--- config.mk ---
export PLATFORM = ihp-sg13g2
export DESIGN_NAME = instr_buffer_loader
export DESIGN_NICKNAME = d
export VERILOG_FILES = /design/src/rtl/instr_buffer_loader.sv
export SDC_FILE = /design/constraint.sdc
export NUM_CORES = 1
export LEC_CHECK = 0
export BUFFER_PORTS_ARGS = -buffer_cell sg13g2_buf_2
export CAP_MARGIN = 5
export CORE_MARGIN = 20
export CORE_UTILIZATION = 30
export CTS_BUF_LIST = sg13g2_buf_8
export DETAILED_ROUTE_END_ITERATION = 7
export PLACE_DENSITY_LB_ADDON = 0.08
export REMOVE_ABC_BUFFERS = 1
export SYNTH_ARGS = -nofsm -noshare
export SYNTH_HDL_FRONTEND = slang
export SYNTH_SLANG_ARGS = --single-unit
--- constraint.sdc ---
create_clock -name clk -period 2.3 [get_ports clk]
set_clock_uncertainty 0.1 [all_clocks]
set_input_delay 0.69 -clock clk [delete_from_list [all_inputs] [get_ports clk]]
set_output_delay 0.69 -clock clk [all_outputs]
set_load 0.02 [all_outputs]
--- src/rtl/instr_buffer_loader.sv ---
// instr_buffer_loader: fetches a program from memory into an instruction buffer,
// one word per FETCH/WRITE pair, stopping at a null word or a full buffer.
// Ports:
//   clk, rst          clock, async active-low reset
//   start, base_addr  load request (IDLE only) and first program address
//   mem_req/mem_addr  read request and address to program memory
//   mem_ack/mem_rdata memory handshake and returned word
//   Instr_in          registered word presented to the buffer
//   buffer_index      registered buffer slot being written
//   busy, done        load in progress / one-cycle completion pulse
//   count             non-zero words loaded by the last or current load
module instr_buffer_loader #(
  parameter int unsigned Instr_word_size = 16,
  parameter int unsigned bs              = 16,
  parameter int unsigned AW              = 16
) (
  input  logic                       clk,
  input  logic                       rst,
  input  logic                       start,
  input  logic [AW-1:0]              base_addr,
  output logic                       mem_req,
  output logic [AW-1:0]              mem_addr,
  input  logic                       mem_ack,
  input  logic [Instr_word_size-1:0] mem_rdata,
  output logic [Instr_word_size-1:0] Instr_in,
  output logic [$clog2(bs)-1:0]      buffer_index,
  output logic                       busy,
  output logic                       done,
  output logic [$clog2(bs):0]        count
);

  localparam int unsigned IDXW = $clog2(bs);
  localparam int unsigned CW   = IDXW + 1;

  typedef enum logic [1:0] {IDLE, FETCH, WRITE, FINISH} state_t;

  state_t                     state_q, state_d;
  logic [AW-1:0]              addr_q, addr_d;
  logic [Instr_word_size-1:0] instr_d;
  logic [IDXW-1:0]            idx_d;
  logic [CW-1:0]              count_d;
  logic                       mem_req_d, busy_d, done_d;
  logic                       null_word, last_slot;

  assign null_word = (Instr_in == '0);
  assign last_slot = (buffer_index == IDXW'(bs - 1));
  assign mem_addr  = addr_q;

  // State register
  always_ff @(posedge clk or negedge rst) begin
    if (!rst) state_q <= IDLE;
    else      state_q <= state_d;
  end

  // Next-state logic
  always_comb begin
    state_d = state_q;
    case (state_q)
      IDLE:    if (start) state_d = FETCH;
      FETCH:   if (mem_ack) state_d = WRITE;
      WRITE:   state_d = (null_word || last_slot) ? FINISH : FETCH;
      FINISH:  state_d = IDLE;
      default: state_d = IDLE;
    endcase
  end

  // Next values of the registered outputs; everything holds unless updated
  always_comb begin
    addr_d    = addr_q;
    instr_d   = Instr_in;
    idx_d     = buffer_index;
    count_d   = count;
    mem_req_d = mem_req;
    busy_d    = busy;
    done_d    = 1'b0;
    case (state_q)
      IDLE: begin
        if (start) begin
          addr_d    = base_addr;
          idx_d     = '0;
          count_d   = '0;
          busy_d    = 1'b1;
          mem_req_d = 1'b1;
        end
      end
      FETCH: begin
        if (mem_ack) begin
          instr_d   = mem_rdata;
          mem_req_d = 1'b0;
        end
      end
      WRITE: begin
        if (null_word) begin
          // Null word ends the program; it still occupies the slot
          busy_d = 1'b0;
          done_d = 1'b1;
        end else begin
          count_d = count + CW'(1);
          if (last_slot) begin
            busy_d = 1'b0;
            done_d = 1'b1;
          end else begin
            idx_d     = buffer_index + IDXW'(1);
            addr_d    = addr_q + AW'(1);
            mem_req_d = 1'b1;
          end
        end
      end
      default: ;
    endcase
  end

  // Output and datapath registers
  always_ff @(posedge clk or negedge rst) begin
    if (!rst) begin
      addr_q       <= '0;
      Instr_in     <= '0;
      buffer_index <= '0;
      count        <= '0;
      mem_req      <= 1'b0;
      busy         <= 1'b0;
      done         <= 1'b0;
    end else begin
      addr_q       <= addr_d;
      Instr_in     <= instr_d;
      buffer_index <= idx_d;
      count        <= count_d;
      mem_req      <= mem_req_d;
      busy         <= busy_d;
      done         <= done_d;
    end
  end

endmodule

; ---- Yosys cells after proc, flatten, opt, wreduce, memory -nomap -nowiden
; Index checks and enable logic that the tools add are counted.
[totals]
register_bits = 46
inputBits = 36
output_inout_bits = 44
[op_classes]
addsub = 3
n_eq_ne = 9
muxes = 26
reduce_logical = 11
[ops]
columns = operator, count
row1 = 2-to-1 mux 16 bit, 3
row2 = one-hot mux 16 bit (2 select lines), 1
row3 = "adder 16 x 1 -> 16 bit, second input constant", 1
row4 = zero test 16 bit, 1
row5 = 2-to-1 mux 4 bit, 3
row6 = 2-to-1 mux 5 bit, 2
row7 = one-hot mux 5 bit (2 select lines), 1
row8 = 2-to-1 mux 1 bit, 9
row9 = "!= test 2 bit, second input constant", 4
row10 = one-hot mux 2 bit (4 select lines), 1
row11 = one-hot mux 4 bit (2 select lines), 1
row12 = 2-to-1 mux 2 bit, 3
row13 = AND reduction 3 bit, 2
row14 = "adder 5 x 1 -> 5 bit, second input constant", 1
row15 = AND reduction 5 bit, 1
row16 = "adder 4 x 1 -> 4 bit, second input constant", 1
row17 = "== test 2 bit, second input constant", 2
row18 = "== test 4 bit, second input constant", 1
row19 = AND reduction 2 bit, 2
row20 = AND reduction 4 bit, 1
row21 = "!= test 3 bit, second input constant", 1
row22 = one-hot mux 1 bit (3 select lines), 1
row23 = nonzero test 3 bit, 1
row24 = "== test 2 x 1 -> 1 bit, second input constant", 1
row25 = 4 further kinds, 4

; ---- Logic depth before layout (Yosys ltp)
; Gate-level depths: netlist of run 1.
[depth]
word_depth = 4
depth_mapped = 8
depth_no_buf = 5

; ---- Worst setup path after synthesis of run 1
; OpenSTA, ideal clock, no wires.
[synth_timing]
kind = input-to-reg
startpoint = in mem_ack
endpoint = reg Instr_in[3]
setup_ns = 0.122
arrival_ns = 1.333
t_required_ns = 2.078
slack_ns = 0.745
stages = 4
path_buffers = 2
cell_sequence = nand3b_1 > buf_1 > buf_1 > mux2_1
[synth_via]
elab_chain_len = 1
[synth_lines]
columns = element, line
row1 = start: declaration, 23  ; input logic mem_ack,
row2 = AND reduction 2 bit (no source line), --
row3 = end signal: assignment, 125  ; Instr_in <= instr_d;
row4 = end: declaration, 25  ; output logic [Instr_word_size-1:0] Instr_in,
; No other way between the ends.
; A chain may end at the register's enable or synchronous reset.

; ---- Worst setup path after layout of run 1
[layout_timing]
startpoint = in start
endpoint = reg buffer_index[1]
[layout_via]
elab_chain_len = 2
[layout_lines]
columns = element, line
row1 = start: declaration, 19  ; input logic start,
row2 = != test 2 bit (no source line), --
row3 = AND reduction 4 bit (no source line), --
row4 = end signal: assignment, 126  ; buffer_index <= idx_d;
row5 = end: declaration, 26  ; output logic [$clog2(bs)-1:0] buffer_index,
; No other way between the ends.

==> results.txt, run 1 <==
- Global routing used 5.509% of the available tracks.
- Min-Delay Path Class: flop to flop
* Critical path arrival: between 1.5 and 2 ns
- The flow ran to the end, and the final reports show no timing, DRC or antenna violations.
- Leak: 0.5377 µW
* Average wire per cell in the routed design: 29.82 µm
* Area of the placeable core: 0.01344 mm²
* Reg2reg setup slack: 0.74 ns
- In this run the power density over the cells is ~620 mW/mm².
- Antenna Diode Count: 0
* Vias/cell: 5.943
- Startpoint kind of the worst setup timing path: primary input
- For this run, the post-layout net count is between 300 and 400.
- Max-fanout violation count: 0
- Port buffer count: 79
- Syn Inst Count: about 240
* Top-Level Pins: 80
- Highest attainable clock frequency: 0.6334 GHz
* Global-route wire length before repair: 15,450 µm
- The mapped netlist covers 0.004235 mm².
- In the synthesized netlist the dominant register cell turns out to be sg13g2_dfrbpq_1.
* Quantity of gates resized following cts: 0
* Fraction of the yosys area taken by sequential cells: 53.22%
* Number of antenna violations at the first check in global routing: 0
- The worst setup path is captured at a flop.
- Number of buffers added for setup after CTS: 0
- Rel. slew slack: 83.06%
- Detailed placer's ending HPWL: between 8000 and 9000 µm
* Post-layout instance area: 0.005184 mm²
- The congestion estimate from routability-driven global placement came to 0.5207.
- Max-cap violations in this run came to 0.
* DIE AREA: 0.02522 mm²
* Number of max-slew violations in the final report: 0
- For this run, the number of Yosys warnings is 1.
- Summed over all failing endpoints, the final setup total negative slack is 0 ns.
* Leading cell types by total area after synthesis: sg13g2_dfrbpq_1 53%, sg13g2_mux2_1 7.7%, sg13g2_o21ai_1 6.0%
- For this run, design rule violations remaining after detail routing come to 0.
- Entering global routing, the biggest net connects 9 pins.
- Overall die height: 158.8 µm
- After clock tree synthesis, the flow added hold-fix buffers numbering 0.
- Across the placement rows, the number of tap cells is 0.
- Number of clock sinks seen by CTS: 46
* Unique masters post-synth: 30
* Proportion of layout cells with a drive suffix above 1: 28.57%
- Setup violations remaining at the end of the flow were counted as 0.
- The cell sitting at the root of the clock tree is a sg13g2_buf_8.
- Transition at the pin with the smallest max-transition slack: roughly 0.42 ns
* Wire length reported by the detailed router: between 10,000 and 15,000 µm
* Number of synthesized register bits: 46
- STA puts the critical path data required time at around 2.3 ns.
- Peak supply drop: about 6.9 mV
- Summed over all instances, the cell type with the most area after synthesis is sg13g2_dfrbpq_1.
* RSZ-0062 raised after global routing: false
- Along the worst path, the maximum fanout reaches 8.
- After layout, the minimum clock period comes to ~1.6 ns.
* TritonCTS clock tree: done
- Summed over all layers, the global routing overflow is 0.
- Area share of the largest cell type after synthesis: around 53%
- Summing all placed instances gives a cell area of 0.004961 mm².
- Synth-to-layout area growth: 22.41%
* Number of detailed-route iterations in the first pass: 4
- Skew-Pair Late Insertion Delay: 0.17 ns
* Number of buffers added by the clock tree synthesis step: 9
- Hold Fails Final Rpt: 0
* Tcrit/Tclk final: 68.64%
* Effective utilization at floorplan: 31.50%
- The detail route stage leaves a number of antenna-violating nets equal to 0.
- Synth Area per Inst: 17.87 µm²
* Vias in the first global route: 2,223
- After floorplanning, the core was divided into 30 placement rows.
* Via count: 1,997
* Kind of critical path: primary input to flop
* Die X: approximately 160 µm
- Reg clk slew, reported paths: 0.03 ns
* Clock tree buffer depth: 2
* Number of H-tree levels: 3
- For this block, the initial DRC count from the detailed router was 68.
* Worst slack on hold paths: 0.1973 ns
## sequential cells by signal (all words and copies together) (netlist names)
signal and count:
done 1, mem_addr 16, state_q 2, busy 1, mem_req 1, buffer_index 4
Instr_in 16, count 5
## Yosys cell counts, drive strengths merged (4+ instances only)
| master | n |
|---|---|
| a21o | 7 |
| a21oi | 15 |
| a22oi | 8 |
| and2 | 11 |
| buf | 11 |
| dfrbpq | 46 |
| inv | 13 |
| mux2 | 19 |
| nand2 | 10 |
| nand2b | 4 |
| nand3 | 8 |
| nand4 | 7 |
| nor2 | 21 |
| nor3 | 11 |
| nor4 | 9 |
| o21ai | 28 |
## cells in the final DEF (no fill, tap or decap), drive strengths merged, types with 7 or more instances in the layout
cell    count
a21o        7
a21oi      15
a22oi       8
and2       11
buf       108
dfrbpq     46
inv        15
mux2       19
nand2      10
nand3       8
nand4       7
nor2       21
nor3       11
nor4        9
o21ai      28
## per-layer routing
metal / GRT usage, % / routed length (µm) / up-vias
Metal4: 0 / 87 / 0
Metal1: - / - / 1079
Metal5: 0 / 0 / -
Metal3: 8.876 / 4552 / 18
Metal2: 13.72 / 5382 / 900
## power breakdown
group	switching [µW]	internal, µW
clock network	209	290
registers	208	1520
logic	568	438
## cells by family (layout without fill, tap and decap cells)
logic type | count (synthesis) | count (layout) | synth area share, %
AND/OR/NAND/NOR | 89 | 89 | 19.75
AO/OA/AOI/OAI | 59 | 59 | 13.96
multiplexers | 19 | 19 | 8.184
flip-flops | 46 | 46 | 53.22
buffers and inverters | 24 | 123 | 4.885
## metrics by stage
step | power (µW) | setup slack [ns] | std cells | utilization [%]
3_5_place_dp | 2776 | 0.5310 | 325 | 36.90
6_report | 3237 | 0.7213 | 336 | 38.56
4_1_cts | 3283 | 0.7037 | 336 | 38.56
2_1_floorplan | 2314 | 0.5300 | 226 | -
3_3_place_gp | 2768 | 0.5515 | 325 | 36.90
5_1_grt | 3424 | 0.6003 | 336 | 38.56
## worst max-delay path, stage by stage
cell	delay, ns
sg13g2_buf_2	0.06
sg13g2_and2_1	0.13
sg13g2_buf_1	0.20
sg13g2_a21oi_2	0.08
sg13g2_buf_1	0.15
sg13g2_nor4_1	0.12
sg13g2_a21o_1	0.10
## final cells by class
type / instances / area, µm²
clock inverters: 2 / 10.89
fillers: 881 / 8261
inverters: 13 / 70.76
clock buffers: 9 / 212.3
repair buffers: 99 / 861.8
flip-flops and latches: 46 / 2253
multi-input cells: 167 / 1774
## final timing paths
check / startpoint / to / cells after the start
max: start / buffer_index[1]$_DFFE_PN0P_ / 7
min: busy$_DFFE_PN0P_ / busy$_DFFE_PN0P_ / 2
max reg2reg: Instr_in[13]$_DFFE_PN0P_ / mem_addr[15]$_DFFE_PN0P_ / 7
min reg2reg: busy$_DFFE_PN0P_ / busy$_DFFE_PN0P_ / 2
max in group asynchronous: rst / Instr_in[10]$_DFFE_PN0P_ / 3
min in group asynchronous: rst / Instr_in[11]$_DFFE_PN0P_ / 1
Note: power is estimated with default switching activity, not from simulation.
==> inputs of run 2 (changes only) <==
--- a/config.mk
+++ b/config.mk
@@ -5,6 +5,7 @@
 export SDC_FILE = /design/constraint.sdc
 export NUM_CORES = 1
 export LEC_CHECK = 0
+export ABC_AREA = 1
 export BUFFER_PORTS_ARGS = -buffer_cell sg13g2_buf_2
 export CAP_MARGIN = 5
 export CORE_MARGIN = 20
==> constraint.sdc (replaced) <==
create_clock -name clk -period 1.3 [get_ports clk]
set_clock_uncertainty 0.1 [all_clocks]
set_input_delay 0.39 -clock clk [delete_from_list [all_inputs] [get_ports clk]]
set_output_delay 0.39 -clock clk [all_outputs]
set_load 0.02 [all_outputs]
==> run 2 against run 1 <==
Effect of this change: the flow now finishes with violations (setup timing); cell count is 18% higher; sequential cell count unchanged; combinational power rose to 2.5 times the previous value; hold slack got worse by 0.0073 ns; via count increased by 3.1%; area after synthesis decreased by 6.7%; highest routed layer unchanged.
==> results.txt, run 2 <==
- Result of the run: complete, but fails checks (was complete, no violations).
- Failing checks: setup timing
* Number of antenna violations at the first check in global routing: 0 (unchanged)
* Parity-gate share of the synthesized area counting xor and xnor cells: 0.7350% (was 0%)
* Overall die height: 154.7 µm (was 158.8 µm)
* Most common cell in the synthesized netlist: sg13g2_dfrbpq_1 (unchanged)
- RSZ-0062 raised after global routing: true (was false)
- The simple-gate share of the synthesized area came to 17.00% (was 19.75%).
- Derived from the worst setup path, the maximum achievable clock frequency is 0.7077 GHz.
* Max-fanout violation count: 0 (unchanged)
- The average cell area after synthesis is 17.40 µm² (was 17.87 µm²).
- The most common library cell in the layout ignoring fill and taps is sg13g2_buf_2 (unchanged).
- Overall power after layout: 6439 µW (was 3237 µW)
* Complex-gate fraction of the synthesized area: 11.52% (was 13.96%)
* Endpoint required time on the critical path: 1.24 ns (was 2.26 ns)
- The number of buffers added by the clock tree synthesis step is 9 (unchanged).
- TritonCTS clock tree: done (unchanged)
- The switching share of total power came to 30.54% (was 30.43%).
- Cell area after technology mapping: 0.003950 mm² (was 0.004235 mm²)
* Detailed placer's ending HPWL: 7235 µm (was 8040 µm)
* Peak fanout along the critical path: 2 (was 8)
- Most numerous cell types in the synthesized netlist: 46 x sg13g2_dfrbpq_1, 28 x sg13g2_inv_1, 25 x sg13g2_a21oi_1, 25 x sg13g2_nor2_1, 24 x sg13g2_nand2_1 (was 46 x sg13g2_dfrbpq_1, 28 x sg13g2_o21ai_1, 21 x sg13g2_nor2_1, 18 x sg13g2_mux2_1)
- Skew-Pair Late Insertion Delay: 0.17 ns (about the same)
* Number of tap instances: 0 (unchanged)
* Top-Level Pins: 80 (unchanged)
* Die X: 154.7 µm (was 158.8 µm)
- Clock root cell: sg13g2_buf_8 (unchanged)
- The internal portion of total power came to 4472 µW (was 2252 µW).
- Area of the placeable core: 0.01252 mm² (was 0.01344 mm²)
* Number of detailed-route iterations in the first pass: 4 (unchanged)
* Post-route antenna net violation count: 0 (unchanged)
- Effective utilization at floorplan: 31.54% (was 31.50%)
* Leading cell types by total area after synthesis: sg13g2_dfrbpq_1 57%, sg13g2_mux2_1 7.3%, sg13g2_a21oi_1 5.7% (was sg13g2_dfrbpq_1 53%, sg13g2_mux2_1 7.7%, sg13g2_o21ai_1 6.0%)
* Commonest non-fill, non-tap cells in the layout: 85 x sg13g2_buf_2, 71 x sg13g2_buf_1, 42 x sg13g2_dfrbpq_1, 27 x sg13g2_inv_1, 21 x sg13g2_nand2_1 (was 79 x sg13g2_buf_2, 46 x sg13g2_dfrbpq_1, 28 x sg13g2_o21ai_1, 21 x sg13g2_nor2_1, 20 x sg13g2_buf_1)
* Syn Inst Count: 227 (was 237)
- Proportion of layout cells with a drive suffix above 1: 37.53% (was 28.57%)
- Total of endpoints with negative setup slack in the final report: 13 (was 0)
* Part of the power in combinational logic: 39.3% (was 31.1%)
* Count of synthesis-stage warnings from yosys: 1 (unchanged)
* Filler Cells Inserted: 777 (was 881)
- Number of buffers inserted for hold repair after clock tree synthesis: 0 (unchanged)
- The total number of nets in the final design came to 433 (was 372).
- Setup slack after layout: -0.1130 ns (was 0.7213 ns)
* Number of max-capacitance violations reported: 0 (unchanged)
- Wire length reported by the detailed router: 9176 µm (was 10,020 µm)
- The standard-cell row count was 29 (was 30).
* Synth-to-layout area growth: 45.80% (was 22.41%)
- The placer congestion estimate came to 0.5440 (was 0.5207).
* Cell accounting for the most synthesized area: sg13g2_dfrbpq_1 (unchanged)
- The total via count after detailed routing was 2,058 (was 1,997).
- Worst slack on hold paths: 0.1900 ns (was 0.1973 ns)
* Time the worst path needs with I/O delays and setup: 1.413 ns
- The static leakage was 0.4556 µW (was 0.5377 µW).
- The largest voltage drop on the vdd net came to 15.36 mV (was 6.933 mV).
- The average wire per cell in the routed design was 23.11 µm (was 29.82 µm).
- Tcrit/Tclk final: 108.7%
* Register share of total power: 47.2% (was 53.5%)
* Antenna Diode Count: 0 (unchanged)
- Area share of the largest cell type after synthesis: 57.05% (was 53.22%)
* Reported net switching power: 1966 µW (was 985.1 µW)
- Unique masters post-synth: 23 (was 30)
- Leftover overflow at the end of global routing: 0 (unchanged)
* Kind of critical path: flop to flop (was primary input to flop)
- Overall global routing resource usage: 5.313% (was 5.509%)
- Min-Delay Path Class: flop to flop (unchanged)
* Transition at the pin with the smallest max-transition slack: 0.2170 ns (was 0.4248 ns)
- The worst slew slack as a fraction of its limit came to 91.34% (was 83.06%).
- Remaining DRCs: 0 (unchanged)
- Clock group share of total power: 13.5% (was 15.4%)
- Startpoint kind of the worst setup timing path: flop (was primary input)
* Number of H-tree levels: 3 (unchanged)
* Reg clk slew, reported paths: 0.03 ns (about the same)
- The sequential fraction of the synthesis area was 57.05% (was 53.22%).
- Most used flip-flop cell after synthesis: sg13g2_dfrbpq_1 (unchanged)
* Vias/cell: 5.184 (was 5.943)
- The number of buffer cells added on primary ports came to 79 (unchanged).
- The die area came to 0.02395 mm² (was 0.02522 mm²).
- Hold Fails Final Rpt: 0 (unchanged)
* Number of synthesized register bits: 46 (unchanged)
* Category of the worst setup path capture point: flop (unchanged)
- The largest family of logic cells by synthesized area was simple AND/OR/NAND/NOR gates (unchanged).
- The share of synthesized area spent on multiplexers was 7.350% (was 8.184%).
- The violation count after the first detailed-route iteration is 67 (was 68).
* Clock tree buffer depth: 2 (unchanged)
- The number of max-slew violations in the final report is 0 (unchanged).
* Number of clock sinks seen by CTS: 46 (unchanged)
* Power density relative to cell area: 1118 mW/mm² (was 624.5 mW/mm²)
- Critical path arrival: 1.35 ns (was 1.54 ns)
- The via count of the first global-routing pass is 2,251 (was 2,223).
- The maximum number of pins on one net before global-route repair came to 9 (unchanged).
- Global-route wire length before repair: 14,160 µm (was 15,450 µm)
==> run 2: kinds of logic after synthesis <==
logic type	Yosys count
AOI/OAI and AO/OA	49
buffers and inverters	35
muxes	16
xor gates and xnor gates	2
and+or+nand+nor	79
DFF	46
==> run 2: cell type report <==
type	instances	area, µm²	area share [%]
flip-flops and latches	46	2261	39.26
multi-input cells	146	1611	27.98
repair buffers	164	1488	25.83
clock buffers	9	212.3	3.686
inverters	30	176.0	3.056
clock inverters	2	10.89	0.1890
==> run 2: final timing paths <==
path	start	depth (start not counted)	to	slack, ns
setup / recovery	mem_addr[1]$_DFFE_PN0P_	11	mem_addr[13]$_DFFE_PN0P_	-0.11
hold / removal	busy$_DFFE_PN0P_	2	busy$_DFFE_PN0P_	0.19
setup reg to reg	mem_addr[1]$_DFFE_PN0P_	11	mem_addr[13]$_DFFE_PN0P_	-0.11
hold reg to reg	busy$_DFFE_PN0P_	2	busy$_DFFE_PN0P_	0.19
max in group asynchronous	rst	3	count[4]$_DFFE_PN0P_	0.44
min in group asynchronous	rst	2	mem_addr[8]$_DFFE_PN0P_	0.45
==> run 2: power by group through the flow <==
stage                     clock, µW  combinational (µW)  sequential, µW
after floorplan                   0                 813            3350
after global placement            0                2270            3020
after detailed placement          0                2260            3020
after CTS                       893                2340            3030
after global routing            941                2780            3100
final                           871                2530            3040
==> run 2: through the flow <==
stage	cell area, µm²	utilization (%)	worst slack (ns)	setup TNS [ns]	std cells
floorplan	3866	-	-0.2359	-4.427	222
global placement	5133	40.99	-0.1226	-1.955	366
detailed placement	5133	40.99	-0.1553	-2.460	366
CTS	5563	44.42	-0.1207	-0.6258	393
global route	5759	45.99	-0.2617	-2.776	397
finish	5759	45.99	-0.1130	-0.6061	397
==> run 2: what timing repair did <==
item                                    in CTS  in global routing
setup buffers                               44                 13
pin swaps                                    6                 14
endpoints found under the setup margin      25                 29
resized for setup                           17                 34
==> run 2: worst max-delay path, stage by stage, from the launching register on <==
cell and delay, ns:
sg13g2_dfrbpq_2 0.19, sg13g2_nand2_2 0.06, sg13g2_nor3_2 0.09, sg13g2_nand4_1 0.16, sg13g2_nor3_2 0.11, sg13g2_nand4_1 0.17, sg13g2_buf_1 0.12, sg13g2_nor2_2 0.05
sg13g2_inv_1 0.04, sg13g2_a21oi_2 0.07, sg13g2_inv_1 0.04, sg13g2_a22oi_1 0.09
==> run 2: metal layers <==
metal / GRT usage, % / wire [µm] / share of wire [%]
Metal2: 12.70 / 4831 / 53
Metal3: 8.975 / 4299 / 47
Metal4: 0 / 45 / 0.49
Metal5: 0 / 0 / 0
==> inputs of run 3 (changes only) <==
--- a/config.mk
+++ b/config.mk
@@ -12,6 +12,7 @@
 export CORE_UTILIZATION = 30
 export CTS_BUF_LIST = sg13g2_buf_8
 export DETAILED_ROUTE_END_ITERATION = 7
+export MAX_ROUTING_LAYER = Metal4
 export PLACE_DENSITY_LB_ADDON = 0.08
 export REMOVE_ABC_BUFFERS = 1
 export SYNTH_ARGS = -nofsm -noshare
==> run 3 against run 2 <==
Effect of this change: clock-buffer cell count is the same; sequential power about the same; sequential share of layout area increased by 0.20 points; largest power group unchanged; first-iteration DRC count shrank 3.0%; setup slack improved by 0.010 ns; clock power shrank 0.8%; global-route usage is 2.1 points higher; hold slack better by 0.00076 ns; critical path depth unchanged; the run still ends with setup timing unresolved.
==> results.txt, run 3 (synthesized netlist as in run 2, its figures left out) <==
- Top-Level Pins: 80 (unchanged)
* Time the worst path needs with I/O delays and setup: 1.403 ns (was 1.413 ns)
- Reg clk slew, reported paths: 0.03 ns (about the same)
* Number of max-slew violations in the final report: 0 (unchanged)
- Reg2reg setup slack: -0.10 ns (was -0.11 ns)
* Tcrit/Tclk final: 107.9% (was 108.7%)
* Number of tap instances: 0 (unchanged)
- Count of placed standard cells including taps: 366 (unchanged)
- Detailed placer's ending HPWL: 7235 µm (unchanged)
- Leftover overflow at the end of global routing: 0 (unchanged)
- The top fanout value on the critical path came to 4 (was 2).
- The actual transition at the worst max-transition pin came to 0.2153 ns (was 0.2170 ns).
- The TritonCTS sink count is 46 (unchanged).
- Clock tree buffer depth: 2 (unchanged)
* Most common cell after layout, fill and taps aside: sg13g2_buf_2 (unchanged)
- The placer congestion estimate came to 0.6782 (was 0.5440).
* Number of detailed-route iterations in the first pass: 4 (unchanged)
- Remaining DRCs: 0 (unchanged)
- Critical path arrival: 1.36 ns (was 1.35 ns)
- Effective utilization at floorplan: 31.54% (unchanged)
- The total via count after detailed routing was 2,041 (was 2,058).
* Wire length reported by the detailed router: 9179 µm (was 9176 µm)
- The least setup slack across all paths after layout is -0.1029 ns (was -0.1130 ns).
* Endpoint required time on the critical path: 1.26 ns (was 1.24 ns)
- Rel. slew slack: 91.41% (was 91.34%)
- The ratio of cells with drive above 1 in the final layout is 37.37% (was 37.53%).
- Global-route wire length before repair: 14,160 µm (about the same)
- Initial DRC Count: 65 (was 67)
- The number of vias per cell was 5.154 (was 5.184).
- The largest voltage drop on the vdd net came to 15.20 mV (was 15.36 mV).
* Synth-to-layout area growth: 45.06% (was 45.80%)
* Overall die height: 154.7 µm (unchanged)
* Result of the run: complete, but fails checks (unchanged)
- The global routing usage summed across all routing layers came to 7.367% (was 5.313%).
* Number of buffers added by the clock tree synthesis step: 9 (unchanged)
- The maximum number of pins on one net before global-route repair was 9 (unchanged).
- DIE AREA: 0.02395 mm² (unchanged)
- The number of antenna violations at the first check in global routing was 0 (unchanged).
- The area of the placeable core is 0.01252 mm² (unchanged).
* Vias in the first global route: 2,266 (was 2,251)
- Leak: 0.4565 µW (was 0.4556 µW)
* Post-place setup slack: -0.1553 ns (unchanged)
- The clock latency reported for the late side of the worst-skew pair is 0.17 ns (about the same).
* Power density relative to cell area: 1116 mW/mm² (was 1118 mW/mm²)
* Clock root cell: sg13g2_buf_8 (unchanged)
- Number of max-capacitance violations reported: 0 (unchanged)
- The total power was 6397 µW (was 6439 µW).
- Net count of the finished layout: 432 (was 433)
- Port buffer count: 79 (unchanged)
- Max-fanout violation count: 0 (unchanged)
- The CTS tree is done (unchanged).
- The type of origin of the critical path is a flop (unchanged).
* Post-route antenna net violation count: 0 (unchanged)
* Hold Fails Final Rpt: 0 (unchanged)
- Die X: 154.7 µm (unchanged)
- Commonest non-fill, non-tap cells in the layout: 86 x sg13g2_buf_2, 70 x sg13g2_buf_1, 42 x sg13g2_dfrbpq_1, 26 x sg13g2_inv_1, 21 x sg13g2_nand2_1 (was 85 x sg13g2_buf_2, 71 x sg13g2_buf_1, 42 x sg13g2_dfrbpq_1, 27 x sg13g2_inv_1, 21 x sg13g2_nand2_1)
- RSZ-0062 raised after global routing: true (unchanged).
- Total of endpoints with negative setup slack in the final report: 12 (was 13)
* Failing checks: setup timing (unchanged)
- The class of the most critical setup path is flop to flop (unchanged).
- The type of the most critical hold path is flop to flop (unchanged).
- Number of H-tree levels: 3 (unchanged)
- Average wire per cell in the routed design: 23.18 µm (was 23.11 µm)
- The diode insertion count for antenna repair was 0 (unchanged).
- The standard-cell row count came to 29 (unchanged).
- Filler Cells Inserted: 780 (was 777)
* Worst slack on hold paths: 0.1907 ns (was 0.1900 ns)
* Core occupancy in the finished layout: 45.75% (was 45.99%)
- Highest attainable clock frequency: 0.7128 GHz (was 0.7077 GHz)
* Cell Count, Final, Fillers Out: 396 (was 397)
- Category of the worst setup path capture point: flop (unchanged)
[run 3: through the flow]
step	area (µm²)	TNS [ns]
detailed placement	5133	-2.460
global route	5730	-2.670
global placement	5133	-1.955
CTS	5563	-0.6258
finish	5730	-0.5748
floorplan	3866	-4.427
[run 3: final cells by class]
cell class / count / area (µm²) / area share [%]
Clock buffer: 9 / 212.3 / 3.705
Timing Repair Buffer: 163 / 1466 / 25.59
Inverter: 30 / 177.8 / 3.103
Sequential cell: 46 / 2261 / 39.46
Clock inverter: 2 / 10.89 / 0.1900
Multi-Input combinational cell: 146 / 1602 / 27.96
[run 3: final timing paths]
kind | end | cells after the start | startpoint
setup / recovery | mem_addr[15]$_DFFE_PN0P_ | 11 | mem_addr[1]$_DFFE_PN0P_
hold / removal | count[4]$_DFFE_PN0P_ | 2 | count[4]$_DFFE_PN0P_
setup reg to reg | mem_addr[15]$_DFFE_PN0P_ | 11 | mem_addr[1]$_DFFE_PN0P_
hold reg to reg | count[4]$_DFFE_PN0P_ | 2 | count[4]$_DFFE_PN0P_
max in group asynchronous | mem_addr[1]$_DFFE_PN0P_ | 3 | rst
min in group asynchronous | mem_addr[8]$_DFFE_PN0P_ | 2 | rst
[run 3: worst max-delay path, stage by stage, from the launching register on]
cell	delay, ns
sg13g2_dfrbpq_2	0.18
sg13g2_nand2_2	0.06
sg13g2_nor3_2	0.09
sg13g2_nand4_1	0.16
sg13g2_nor3_2	0.11
sg13g2_nand4_1	0.16
sg13g2_nor3_2	0.16
sg13g2_nand2_1	0.08
sg13g2_nand2_1	0.04
sg13g2_nand3_1	0.06
sg13g2_nand2_1	0.05
sg13g2_nand2_1	0.04
[run 3: power by group]
| group | switching (µW) | internal (µW) |
|---|---|---|
| Sequential | 262 | 2770 |
| Combinational | 1340 | 1160 |
| Clock | 350 | 513 |
| Total | 1950 | 4450 |
[run 3: repair_timing]
action	4_1_cts	5_1_grt
setup endpoints to repair	25	29
hold buffers	0	0
endpoints found under the hold margin	0	0
gates resized for setup	17	32
setup buffers	44	13
pin swaps	6	14
[run 3: layer usage]
layer	track usage, %	wire length, µm	part of all wire (%)
Metal3	9.063	4295	47
Metal4	0	45	0.49
Metal2	12.51	4838	53
Metal5	-	0	0
